<file path="src/rtl/i2s_tx.sv">
// Philips I2S stereo transmitter for a mono sample stream.
// One-entry holding register; each sample fills both slots of a frame.
module i2s_tx #(
  parameter int width_p     = 24,
  parameter int slot_bits_p = 32,
  parameter int sclk_div_p  = 4
) (
  input  logic               clk_i,
  input  logic               reset_i,
  input  logic [width_p-1:0] sample_i,
  input  logic               valid_i,
  output logic               ready_o,
  output logic               sclk_o,
  output logic               lrclk_o,
  output logic               sdata_o,
  output logic               underflow_o
);

  localparam int cnt_w_lp = $clog2(2 * slot_bits_p);
  localparam int div_w_lp = (sclk_div_p > 1) ? $clog2(sclk_div_p) : 1;

  localparam logic [cnt_w_lp-1:0] cnt_last_lp = cnt_w_lp'(2 * slot_bits_p - 1);
  localparam logic [cnt_w_lp-1:0] slot_lp     = cnt_w_lp'(slot_bits_p);
  localparam logic [cnt_w_lp-1:0] width_lp    = cnt_w_lp'(width_p);
  localparam logic [div_w_lp-1:0] div_last_lp = div_w_lp'(sclk_div_p - 1);

  typedef enum logic {
    IDLE,
    RUN
  } state_e;

  state_e               state_q, state_d;
  logic [div_w_lp-1:0]  div_q, div_d;
  logic                 sclk_q, sclk_d;
  logic [cnt_w_lp-1:0]  bit_cnt_q, bit_cnt_d;
  logic                 lrclk_q, lrclk_d;
  logic                 sdata_q, sdata_d;
  logic [width_p-1:0]   shift_q, shift_d;
  logic [width_p-1:0]   hold_q, hold_d;
  logic                 full_q, full_d;
  logic                 ready_q, ready_d;
  logic                 underflow_q, underflow_d;

  logic                 tick;
  logic                 fall;
  logic [cnt_w_lp-1:0]  pos;
  logic [cnt_w_lp-1:0]  idx;

  always_comb begin
    state_d     = state_q;
    div_d       = div_q;
    sclk_d      = sclk_q;
    bit_cnt_d   = bit_cnt_q;
    lrclk_d     = lrclk_q;
    sdata_d     = sdata_q;
    shift_d     = shift_q;
    hold_d      = hold_q;
    full_d      = full_q;
    underflow_d = 1'b0;
    pos         = '0;
    idx         = '0;

    tick = (div_q == div_last_lp);
    fall = tick && sclk_q;

    div_d = tick ? '0 : div_q + div_w_lp'(1);
    if (tick) begin
      sclk_d = !sclk_q;
    end

    unique case (state_q)
      IDLE: if (fall) state_d = RUN;
      RUN:  state_d = RUN;
      default: state_d = IDLE;
    endcase

    if (fall) begin
      bit_cnt_d = (bit_cnt_q == cnt_last_lp) ? '0 : bit_cnt_q + cnt_w_lp'(1);

      // Frame boundary: the right slot replays this word, no reload at mid-frame.
      if (bit_cnt_d == '0) begin
        if (full_q) begin
          shift_d = hold_q;
          full_d  = 1'b0;
        end else begin
          shift_d     = '0;
          underflow_d = 1'b1;
        end
      end

      lrclk_d = (bit_cnt_d >= slot_lp);
      pos     = lrclk_d ? bit_cnt_d - slot_lp : bit_cnt_d;
      idx     = width_lp - pos;
      sdata_d = 1'b0;
      if (pos >= cnt_w_lp'(1) && pos <= width_lp) begin
        sdata_d = |(shift_d & (width_p'(1) << idx));
      end
    end

    if (valid_i && ready_q) begin
      hold_d = sample_i;
      full_d = 1'b1;
    end

    ready_d = !full_d;
  end

  always_ff @(posedge clk_i) begin
    if (reset_i) begin
      state_q     <= IDLE;
      div_q       <= '0;
      sclk_q      <= 1'b0;
      bit_cnt_q   <= cnt_last_lp;
      lrclk_q     <= 1'b1;
      sdata_q     <= 1'b0;
      shift_q     <= '0;
      hold_q      <= '0;
      full_q      <= 1'b0;
      ready_q     <= 1'b0;
      underflow_q <= 1'b0;
    end else begin
      state_q     <= state_d;
      div_q       <= div_d;
      sclk_q      <= sclk_d;
      bit_cnt_q   <= bit_cnt_d;
      lrclk_q     <= lrclk_d;
      sdata_q     <= sdata_d;
      shift_q     <= shift_d;
      hold_q      <= hold_d;
      full_q      <= full_d;
      ready_q     <= ready_d;
      underflow_q <= underflow_d;
    end
  end

  assign ready_o     = ready_q;
  assign sclk_o      = sclk_q;
  assign lrclk_o     = lrclk_q;
  assign sdata_o     = sdata_q;
  assign underflow_o = underflow_q;

endmodule

</file>
<file path="config.mk">
export PLATFORM = ihp-sg13g2
export DESIGN_NAME = i2s_tx
export DESIGN_NICKNAME = d
export VERILOG_FILES = /design/src/rtl/i2s_tx.sv
export SDC_FILE = /design/constraint.sdc
export NUM_CORES = 1
export LEC_CHECK = 0
export BUFFER_PORTS_ARGS = -buffer_cell sg13g2_buf_4
export CORE_MARGIN = 22
export CORE_UTILIZATION = 52
export DETAILED_ROUTE_END_ITERATION = 8
export GPL_TIMING_DRIVEN = 1
export HOLD_SLACK_MARGIN = 0.08
export PLACE_DENSITY = 0.81
export SLEW_MARGIN = 20
export SYNTH_ARGS = -nofsm -noshare
export SYNTH_HDL_FRONTEND = slang
export SYNTH_SLANG_ARGS = --single-unit
</file>
<file path="constraint.sdc">
create_clock -name clk_i -period 3.1 [get_ports clk_i]
set_input_delay 0.62 -clock clk_i [delete_from_list [all_inputs] [get_ports clk_i]]
set_output_delay 0.62 -clock clk_i [all_outputs]
set_load 0.02 [all_outputs]
</file>
# Word level (Yosys, flattened, before mapping)
# Index checks and enable logic that the tools add are counted.
# totals
inputBits,27
reg_bits,62
out_inout_bits,5
wordCells,42
# op_classes
eq_ne,2
n_reduce_logical,9
order_cmp,3
muxes,10
addsub,4
bitwise,3
shift,1
# op_table
operator,n
$mux 24,3
$and 24x24->24,1
$reduce_or 24->1,1
$shl 1x6->24 const A,1
$mux 6,2
$add 6x1->6 const B,1
$eq 6x6->1 const B,1
$ge 6x1->1 const B,1
$ge 6x6->1 const B,1
$le 6x5->1 const B,1
$logic_not 6->1,1
$sub 5x6->6 const A,1
$sub 6x6->6 const B,1
$mux 1,5
$logic_and 1x1->1,3
$reduce_or 3->1,1
$add 2x1->2 const B,1
$eq 2x2->1 const B,1
$logic_not 1->1,2
$not 1->1,2
$reduce_or 2->1,1

# Logic depth before layout (Yosys ltp)
# Gate-level depths: netlist (run 1).
# depth
depth_word,9
ltp_mapped,7
mapped_depth_nobuf,6

# Worst setup path after synthesis (run 1)
# Ideal clock, no wire load.
# synth_path
kind,input-to-reg
from,input port valid_i
to,register hold_q[10]
path_buffers,2
path_stages,5
t_required_ns,2.974
slack_ns,1.881
t_arrival_ns,1.093
setup_time_ns,0.126
path_cell_list,and2_1 > buf_1 > buf_1 > nand2_1 > a21oi_1
# synth_via
elab_chain_cells,1
# synth_rtl
element,line,text
"start, declared",11,"input logic valid_i,"
$logic_and 1x1->1,100,if (valid_i && ready_q) begin
"end signal, assigned",129,hold_q <= hold_d;
"end, declared",39,"logic [width_p-1:0] hold_q, hold_d;"
# Every way passes these cells.
# A chain may end at the register's enable or synchronous reset.

# Worst setup path after layout (run 1)
# layout_path
from,register bit_cnt_q[0]
to,register shift_q[6]
# layout_via
elab_chain_cells,5
word_cells_on_any_way,6
classes_between,add/sub (1); eq/ne (1); mux (3); reduce/logical (1)
# layout_rtl
element,line,text
"start, declared",35,"logic [cnt_w_lp-1:0] bit_cnt_q, bit_cnt_d;"
"start signal, assigned",113,bit_cnt_q <= cnt_last_lp;
"start signal, assigned",125,bit_cnt_q <= bit_cnt_d;
$add 6x1->6 or $eq 6x6->1 (tied branches),78,bit_cnt_d = (bit_cnt_q == cnt_last_lp) ? '0 : bit_cnt_q + cnt_w_lp'(1);
$mux 6 (*),78,
$logic_not 6->1 (*),81,if (bit_cnt_d == '0) begin
$mux 24 (*),81,
$mux 24 (*),77,if (fall) begin
"end signal, assigned",128,shift_q <= shift_d;
"end, declared",38,"logic [width_p-1:0] shift_q, shift_d;"
# Every way passes the cells marked *; elsewhere a longest branch is shown, timed or not. The select of a mux whose other input is x is not followed.

==> impl_metrics.json, run 1 <==
{
  "outcome": "finished with violations",
  "violations": "max-fanout violations",
  "numCtsBuffers": 17,
  "rr_endpoint": "shift_q[6]",
  "coreArea_mm2": 0.00986,
  "postCtsSetupBuffers": 0,
  "h-tree-depth": 4,
  "fmax_mhz": 575,
  "drv_fanout": 1,
  "synth_area_mm2": 0.00528,
  "final_max_slew_viol_count": 0,
  "die_y_um": 145,
  "min_from": "hold_q[17]",
  "die_x_um": 145,
  "wl_per_cell_um": 21.2,
  "power_density_mw_per_mm2": 270,
  "grtUsageTotal": 0.0633,
  "overflow": 0,
  "crit_type": "reg -> reg",
  "slew_headroom": 0.855,
  "cts.clk_slew.worst_paths_ns": 0.03,
  "cts.path.max_buffers": 2,
  "yosysWarnings": 1,
  "cp_max_fo": 8,
  "rr_worst_depth": 7,
  "portBuffers": 31,
  "synth.top_cell.area_share": 0.566,
  "tightestPinTransition_ns": 0.363,
  "tap_cells": 0,
  "globalplace.congestion": 0.494,
  "fill_cells": 506,
  "drt_iter0_drc": 119,
  "clock_latency_ns": 0.33,
  "synthCells": 315,
  "hold_path_depth": 2,
  "cts_sinks": 61,
  "tns_ns": 0,
  "wl_metal4_um": 156,
  "cts_root_buf": "buf_4",
  "startpoint_type": "flop",
  "min_period_ns": 1.74,
  "first_global_vias": 2495,
  "antenna_found_initial": 0,
  "rsz0062_at_grt": "no",
  "start_util": 0.535,
  "required_ns": 3.31,
  "yosysTopAreaCell": "dfrbpq_1",
  "fin_cells": 430,
  "setup_viol": 0,
  "syn_to_final_growth_pct": 23.7,
  "finalCritPeriodShare": 0.561,
  "cts_resized": 0,
  "vdd_drop_max_mv": 3.07,
  "min_to": "hold_q[17]",
  "ant_nets": 0,
  "end_kind": "flop",
  "grt_pass1_wl_mm": 15.0,
  "synth_commonest_cells": "nand2_1 (66), dfrbpq_1 (61), a21oi_1 (45)",
  "yosysSeqAreaShare": 0.566,
  "wl_metal3_mm": 3.75,
  "cts_tree": "built",
  "arrival_ns": 1.95,
  "rows": 26,
  "maxCapViolations": 0,
  "synthFlopType": "dfrbpq_1",
  "finalNetCount": 456,
  "die-area_mm2": 0.0210,
  "remaining_drc_errors": 0,
  "ys_seq_elements": 61,
  "synthTopCellsByArea": "dfrbpq_1 (57%), nand2_1 (9.1%), a21oi_1 (7.7%), a22oi_1 (3.7%), nand3_1 (3.4%)",
  "fin_skew_ns": 0.00596,
  "rr_startpoint": "bit_cnt_q[0]",
  "first_pass_iters": 4,
  "r2r_slack_ns": 1.36,
  "finalHoldViolations": 0,
  "ys_types": 28,
  "p_leak_nw": 238,
  "yosysMostFrequentCell": "nand2_1",
  "drive_gt1_frac": 0.114,
  "n_antenna_cell": 0,
  "hp-class": "reg -> reg",
  "cts_hold_buf": 0,
  "dr_total_vias": 2377,
  "wl_mm": 9.14,
  "placed_cells": 410,
  "viasPerCell": 5.53,
  "ios": 32,
  "wirelength_metal2_mm": 5.23,
  "detailed_place_hpwl_mm": 7.11,
  "avgSynthCellArea_um2": 16.8,
  "grt_max_degree": 17
}
[worst max-delay path by stage]
stage	start	endpoint	slack (ns)	cells after the start
2_1_floorplan	valid_i	hold_q[10]	1.88	5
3_3_place_gp	bit_cnt_q[0]	shift_q[14]	1.46	7
3_5_place_dp	bit_cnt_q[2]	shift_q[6]	1.42	7
4_1_cts	bit_cnt_q[2]	shift_q[6]	1.41	7
5_1_grt	bit_cnt_q[2]	shift_q[14]	1.24	7
6_report	bit_cnt_q[0]	shift_q[6]	1.36	7
[metal layers]
metal,up-vias,GRT usage,share of wire
Metal5,-,0,0
Metal3,42,0.0926,0.41
Metal1,1298,-,-
Metal2,1037,0.171,0.57
Metal4,0,0,0.017
[layout by cell type, fill, tap and decap left out]
master    count
a21o_1        1
a21oi_1      45
a221oi_1      2
a22oi_1      18
and2_1        6
and3_1        4
buf_1        27
buf_4        32
buf_8        16
dfrbpq_1     61
inv_1         6
mux2_1        2
nand2_1      66
nand2b_1      4
nand3_1      20
nand3b_1      1
nand4_1       6
nor2_1       25
nor2b_1       6
nor3_1        3
nor3_2        1
nor4_1        1
o21ai_1       9
or2_1         1
or3_1         1
tiehi        61
xnor2_1       2
xor2_1        3
[worst max-delay path: stages, from the launching register on]
cell	delay, ns
dfrbpq_1	0.26
nand3_1	0.28
nor3_2	0.20
nand3_1	0.37
buf_1	0.21
buf_1	0.16
nand2_1	0.09
a21oi_1	0.06
[cell families (layout without fill, tap and decap cells)]
logic type / Yosys count / count (layout) / synth area share
XOR/XNOR: 5 / 5 / 0.0138
buffers and inverters: 26 / 81 / 0.0481
multiplexers: 2 / 2 / 0.00688
AND/OR/NAND/NOR: 145 / 145 / 0.226
other: 1 / 61 / 0.00138
flip-flops: 61 / 61 / 0.566
AO/OA/AOI/OAI: 75 / 75 / 0.138
[power by group]
part           switching, mW  internal (mW)
clock network          0.212          0.391
registers            0.00963           1.08
logic                 0.0411         0.0308
[flip-flops by register name, indices dropped and copies added (netlist names)]
signal / count
sclk_o: 1
underflow_o: 1
div_q: 2
ready_o: 1
full_q: 1
hold_q: 24
bit_cnt_q: 6
sdata_o: 1
shift_q: 24
[area by class of cell]
cell class / instances / area, um2 / area share
multi-input combinational: 227 / 2030 / 0.311
inverter: 3 / 16.3 / 0.00250
clock inverter: 3 / 16.3 / 0.00250
sequential: 61 / 2990 / 0.458
timing repair buffer: 58 / 646 / 0.0989
tie: 61 / 443 / 0.0678
clock buffer: 17 / 392 / 0.0600
[metrics by stage]
step	utilization	setup slack [ns]	cell area, um2	power, mW	hold slack (ns)
floorplan	-	1.88	5710	1.13	0.271
CTS	0.662	1.41	6530	1.77	0.298
detailed placement	0.621	1.42	6120	1.17	0.289
finish	0.662	1.36	6530	1.76	0.296
global route	0.662	1.24	6530	1.82	0.309
global placement	0.621	1.46	6120	1.17	0.287
Note: power is estimated with default switching activity, not from simulation.
==> inputs of run 2 (changes only) <==
--- a/config.mk
+++ b/config.mk
@@ -11,7 +11,7 @@
 export DETAILED_ROUTE_END_ITERATION = 8
 export GPL_TIMING_DRIVEN = 1
 export HOLD_SLACK_MARGIN = 0.08
-export PLACE_DENSITY = 0.81
+export PLACE_DENSITY = 0.84
 export SLEW_MARGIN = 20
 export SYNTH_ARGS = -nofsm -noshare
 export SYNTH_HDL_FRONTEND = slang
==> constraint.sdc (replaced) <==
create_clock -name clk_i -period 1.5 [get_ports clk_i]
set_input_delay 0.3 -clock clk_i [delete_from_list [all_inputs] [get_ports clk_i]]
set_output_delay 0.3 -clock clk_i [all_outputs]
set_load 0.02 [all_outputs]
==> impl_metrics.json, run 2 (synthesized netlist as in run 1, its figures left out) <==
{
  "rsz0062_at_grt": "no",
  "hp-class": "in -> reg",
  "final_max_slew_viol_count": 0,
  "clock_latency_ns": 0.33,
  "fill_cells": 479,
  "tightestPinTransition_ns": 0.279,
  "cts_root_buf": "buf_4",
  "p_sw_uw": 547,
  "pwr-share-seq": 0.616,
  "internal-power_mw": 3.10,
  "p_leak_nw": 241,
  "wl_metal4_um": 308,
  "final_area_mm2": 0.00660,
  "wl_metal3_mm": 3.73,
  "wirelength_metal2_mm": 5.21,
  "outcome": "finished with violations",
  "dr_total_vias": 2426,
  "ios": 32,
  "top_regs": "hold_q (24), shift_q (24), bit_cnt_q (6)",
  "crit_type": "reg -> reg",
  "die_x_um": 145,
  "placed_cells": 418,
  "drv_fanout": 1,
  "cts.clk_slew.worst_paths_ns": 0.03,
  "grtUsageTotal": 0.0631,
  "end_kind": "flop",
  "remaining_drc_errors": 0,
  "drive_gt1_frac": 0.119,
  "post_dp_cell_area_mm2": 0.00619,
  "finalPower_mw": 3.65,
  "drt_iter0_drc": 164,
  "finalCritPeriodShare": 0.913,
  "min_period_ns": 1.37,
  "violations": "max-fanout violations",
  "die_y_um": 145,
  "n_antenna_cell": 0,
  "fin_skew_ns": 0.00668,
  "antenna_found_initial": 0,
  "pwr-share-comb": 0.042,
  "die-area_mm2": 0.0210,
  "fmax_mhz": 730,
  "cp_max_fo": 8,
  "h-tree-depth": 4,
  "startpoint_type": "flop",
  "numCtsBuffers": 17,
  "critPathMaxStageDelay_ns": 0.28,
  "portBuffers": 31,
  "cts_tree": "built",
  "cp_cell_sequence": "nand3_1 -> nor3_1 -> and2_1 -> buf_4 -> a22oi_1 -> nor2_1",
  "final_common_cell": "nand2_1",
  "first_pass_iters": 4,
  "start_util": 0.535,
  "rows": 26,
  "slew_headroom": 0.889,
  "wl_mm": 9.28,
  "required_ns": 1.70,
  "viasPerCell": 5.54,
  "p_clk_frac": 0.342,
  "switching_share": 0.150,
  "vdd_drop_max_mv": 7.01,
  "syn_to_final_growth_pct": 25.0,
  "cts_sinks": 61,
  "first_global_vias": 2485,
  "tns_ns": 0,
  "globalplace.congestion": 0.494,
  "maxCapViolations": 0,
  "overflow": 0,
  "finalHoldViolations": 0,
  "power_density_mw_per_mm2": 553,
  "layout_common_cells": "nand2_1 (66), dfrbpq_1 (61), tiehi (61)",
  "grt_max_degree": 17,
  "finalNetCount": 464,
  "setup_viol": 0,
  "wl_per_cell_um": 21.2,
  "crit_path_top_delay_cell": "nor3_1",
  "cts.path.max_buffers": 2,
  "tap_cells": 0,
  "fin_cells": 438,
  "arrival_ns": 1.57,
  "detailed_place_hpwl_mm": 7.23,
  "grt_pass1_wl_mm": 14.8,
  "ant_nets": 0,
  "coreArea_mm2": 0.00986
}
[run 2: changes by cell type in the layout (fill, tap and decap cells not counted)]
cell and change:
buf_1 +5, buf_2 +2, buf_4 +1
[run 2: metrics by stage]
stage | setup slack [ns] | utilization | hold WS, ns
4_1_cts | 0.0995 | 0.669 | 0.122
6_report | 0.131 | 0.669 | 0.135
3_5_place_dp | 0.117 | 0.628 | 0.291
3_3_place_gp | 0.137 | 0.628 | 0.284
5_1_grt | 0.0235 | 0.669 | 0.105
2_1_floorplan | 0.357 | - | 0.271
[run 2: worst paths after layout]
| kind | depth (start not counted) | to | startpoint | slack (ns) |
|---|---|---|---|---|
| max reg2reg | 6 | shift_q[3] | div_q[0] | 0.13 |
| min reg2reg | 2 | shift_q[12] | shift_q[12] | 0.30 |
| min | 3 | hold_q[6] | sample_i[6] | 0.13 |
| max | 6 | shift_q[3] | div_q[0] | 0.13 |
[run 2: power groups by stage]
stage	Sequential [mW]	Clock, mW	Combinational, mW
2_1_floorplan	2.26	0	0.0811
3_3_place_gp	2.27	0	0.145
3_5_place_dp	2.27	0	0.149
4_1_cts	2.25	1.27	0.150
5_1_grt	2.25	1.35	0.169
6_report	2.25	1.25	0.152
[run 2: cell type report]
type	instances	area, um2	area share
Multi-Input combinational cell	227	2030	0.307
Clock inverter	3	16.3	0.00247
Inverter	3	16.3	0.00247
Tie cell	61	443	0.0671
Sequential cell	61	2990	0.453
Clock buffer	17	392	0.0594
Timing Repair Buffer	66	715	0.108
[run 2: repair_timing]
action / 4_1_cts / 5_1_grt
endpoints found under the setup margin: 0 / 1
setup buffers: 0 / 0
hold buffers: 0 / 0
gates resized for setup: 0 / 1
[run 2: worst max-delay path: cells and delay by family (launching register included)]
kind	cells	cell delay (ns)
simple gates	4	0.80
flops	1	0.22
buf+inv	1	0.15
compound gates	1	0.06
[run 2: per-layer routing]
layer   vias to the layer above  GRT usage  share of wire
Metal1                     1320          -              -
Metal2                     1057      0.168           0.56
Metal3                       46     0.0935           0.40
Metal4                        3          0          0.033
Metal5                        -          0         0.0033
==> inputs of run 3 (changes only) <==
--- a/config.mk
+++ b/config.mk
@@ -8,10 +8,11 @@
 export BUFFER_PORTS_ARGS = -buffer_cell sg13g2_buf_4
 export CORE_MARGIN = 22
 export CORE_UTILIZATION = 52
+export CTS_BUF_LIST = sg13g2_buf_8
 export DETAILED_ROUTE_END_ITERATION = 8
 export GPL_TIMING_DRIVEN = 1
 export HOLD_SLACK_MARGIN = 0.08
-export PLACE_DENSITY = 0.84
+export PLACE_DENSITY = 0.77
 export SLEW_MARGIN = 20
 export SYNTH_ARGS = -nofsm -noshare
 export SYNTH_HDL_FRONTEND = slang
==> impl_metrics.json, run 3 (synthesized netlist as in run 1, its figures left out) <==
{
  "dr_total_vias": 2429,
  "wl_per_cell_um": 20.8,
  "rows": 26,
  "finalHoldViolations": 0,
  "grt_pass1_wl_mm": 15.0,
  "drv_fanout": 1,
  "fmax_mhz": 733,
  "final_area_mm2": 0.00662,
  "fin_skew_ns": 0.00995,
  "numCtsBuffers": 17,
  "first_pass_iters": 4,
  "clock_latency_ns": 0.23,
  "final_common_cell": "nand2_1",
  "fill_cells": 488,
  "die-area_mm2": 0.0210,
  "end_kind": "flop",
  "antenna_found_initial": 0,
  "finalNetCount": 466,
  "fin_ws_ns": 0.136,
  "cts.clk_slew.worst_paths_ns": 0.03,
  "portBuffers": 31,
  "postCtsSetupBuffers": 0,
  "maxCapViolations": 0,
  "detailed_place_hpwl_mm": 7.19,
  "min_period_ns": 1.36,
  "overflow": 0,
  "h-tree-depth": 4,
  "coreArea_mm2": 0.00986,
  "die_y_um": 145,
  "first_global_vias": 2499,
  "remaining_drc_errors": 0,
  "tap_cells": 0,
  "violations": "max-fanout violations",
  "start_util": 0.535,
  "viasPerCell": 5.52,
  "crit_type": "reg -> reg",
  "startpoint_type": "flop",
  "post_dp_cell_area_mm2": 0.00621,
  "cts_sinks": 61,
  "drive_gt1_frac": 0.120,
  "vdd_drop_max_mv": 9.27,
  "die_x_um": 145,
  "postLayoutCoreUtil": 0.672,
  "ios": 32,
  "setup_viol": 0,
  "wl_mm": 9.14,
  "tns_ns": 0,
  "power_density_mw_per_mm2": 555,
  "outcome": "finished with violations",
  "top_regs": "hold_q (24), shift_q (24), bit_cnt_q (6)",
  "cts_hold_buf": 0,
  "cts_tree": "built",
  "rsz0062_at_grt": "no",
  "preCtsSetupSlack_ns": 0.133,
  "tightestPinTransition_ns": 0.228,
  "hp-class": "in -> reg",
  "slew_headroom": 0.909,
  "globalplace.congestion": 0.497,
  "final_max_slew_viol_count": 0,
  "grt_max_degree": 17,
  "grtUsageTotal": 0.0636,
  "layout_common_cells": "nand2_1 (66), dfrbpq_1 (61), tiehi (61)",
  "cp_max_fo": 8,
  "finalCritPeriodShare": 0.909,
  "hold_ws_ns": 0.243,
  "n_antenna_cell": 0,
  "cts_root_buf": "buf_8",
  "required_ns": 1.60,
  "ant_nets": 0,
  "arrival_ns": 1.47,
  "drt_iter0_drc": 137,
  "cts.path.max_buffers": 2,
  "syn_to_final_growth_pct": 25.5,
  "p_leak_nw": 239
}
==> run 3: cell count changes in the layout (fill, tap and decap cells not counted) <==
cell / delta
and2_1: -1
and2_2: +1
buf_1: +2
buf_4: -1
buf_8: +1
==> run 3: final timing paths <==
| check | startpoint | end | slack [ns] | depth (start not counted) |
|---|---|---|---|---|
| min | sample_i[6] | hold_q[6] | 0.24 | 3 |
| max | bit_cnt_q[2] | sdata_o | 0.14 | 7 |
| max reg2reg | bit_cnt_q[2] | sdata_o | 0.14 | 7 |
| min reg2reg | shift_q[6] | shift_q[6] | 0.30 | 2 |
==> run 3: where the power goes <==
group	internal, mW	switching, mW
sequential	2.23	0.0200
combinational	0.0664	0.0851
clock	0.827	0.449
total	3.13	0.554
==> run 3: repair_timing <==
item,4_1_cts,5_1_grt
endpoints found under the setup margin,0,8
gates resized for setup,0,1
endpoints found under the hold margin,0,0
==> run 3: through the flow <==
| stage | std cells | power (mW) |
|---|---|---|
| 4_1_cts | 440 | 3.69 |
| 6_report | 440 | 3.68 |
| 5_1_grt | 440 | 3.78 |
| 2_1_floorplan | 375 | 2.35 |
| 3_3_place_gp | 420 | 2.42 |
| 3_5_place_dp | 420 | 2.42 |
==> run 3: final cells by class <==
cell class | instances | area [um2] | share of cell area
clock buffer | 17 | 401 | 0.0605
clock inverter | 3 | 16.3 | 0.00247
inverter | 3 | 16.3 | 0.00247
multi-input combinational | 227 | 2030 | 0.306
sequential | 61 | 2990 | 0.451
tie | 61 | 443 | 0.0668
timing repair buffer | 68 | 729 | 0.110
==> run 3: critical path, stage by stage, from the launching register on <==
cell	delay (ns)
dfrbpq_1	0.24
buf_1	0.19
mux2_1	0.20
a221oi_1	0.14
o21ai_1	0.09
nor4_1	0.17
or3_1	0.14
a21oi_1	0.06
==> run 3: metal layers <==
metal | share of wire | global-route usage | routed length, um
Metal5 | 0 | 0 | 0
Metal4 | 0.011 | 0 | 103
Metal3 | 0.42 | 0.0937 | 3800
Metal2 | 0.57 | 0.170 | 5240
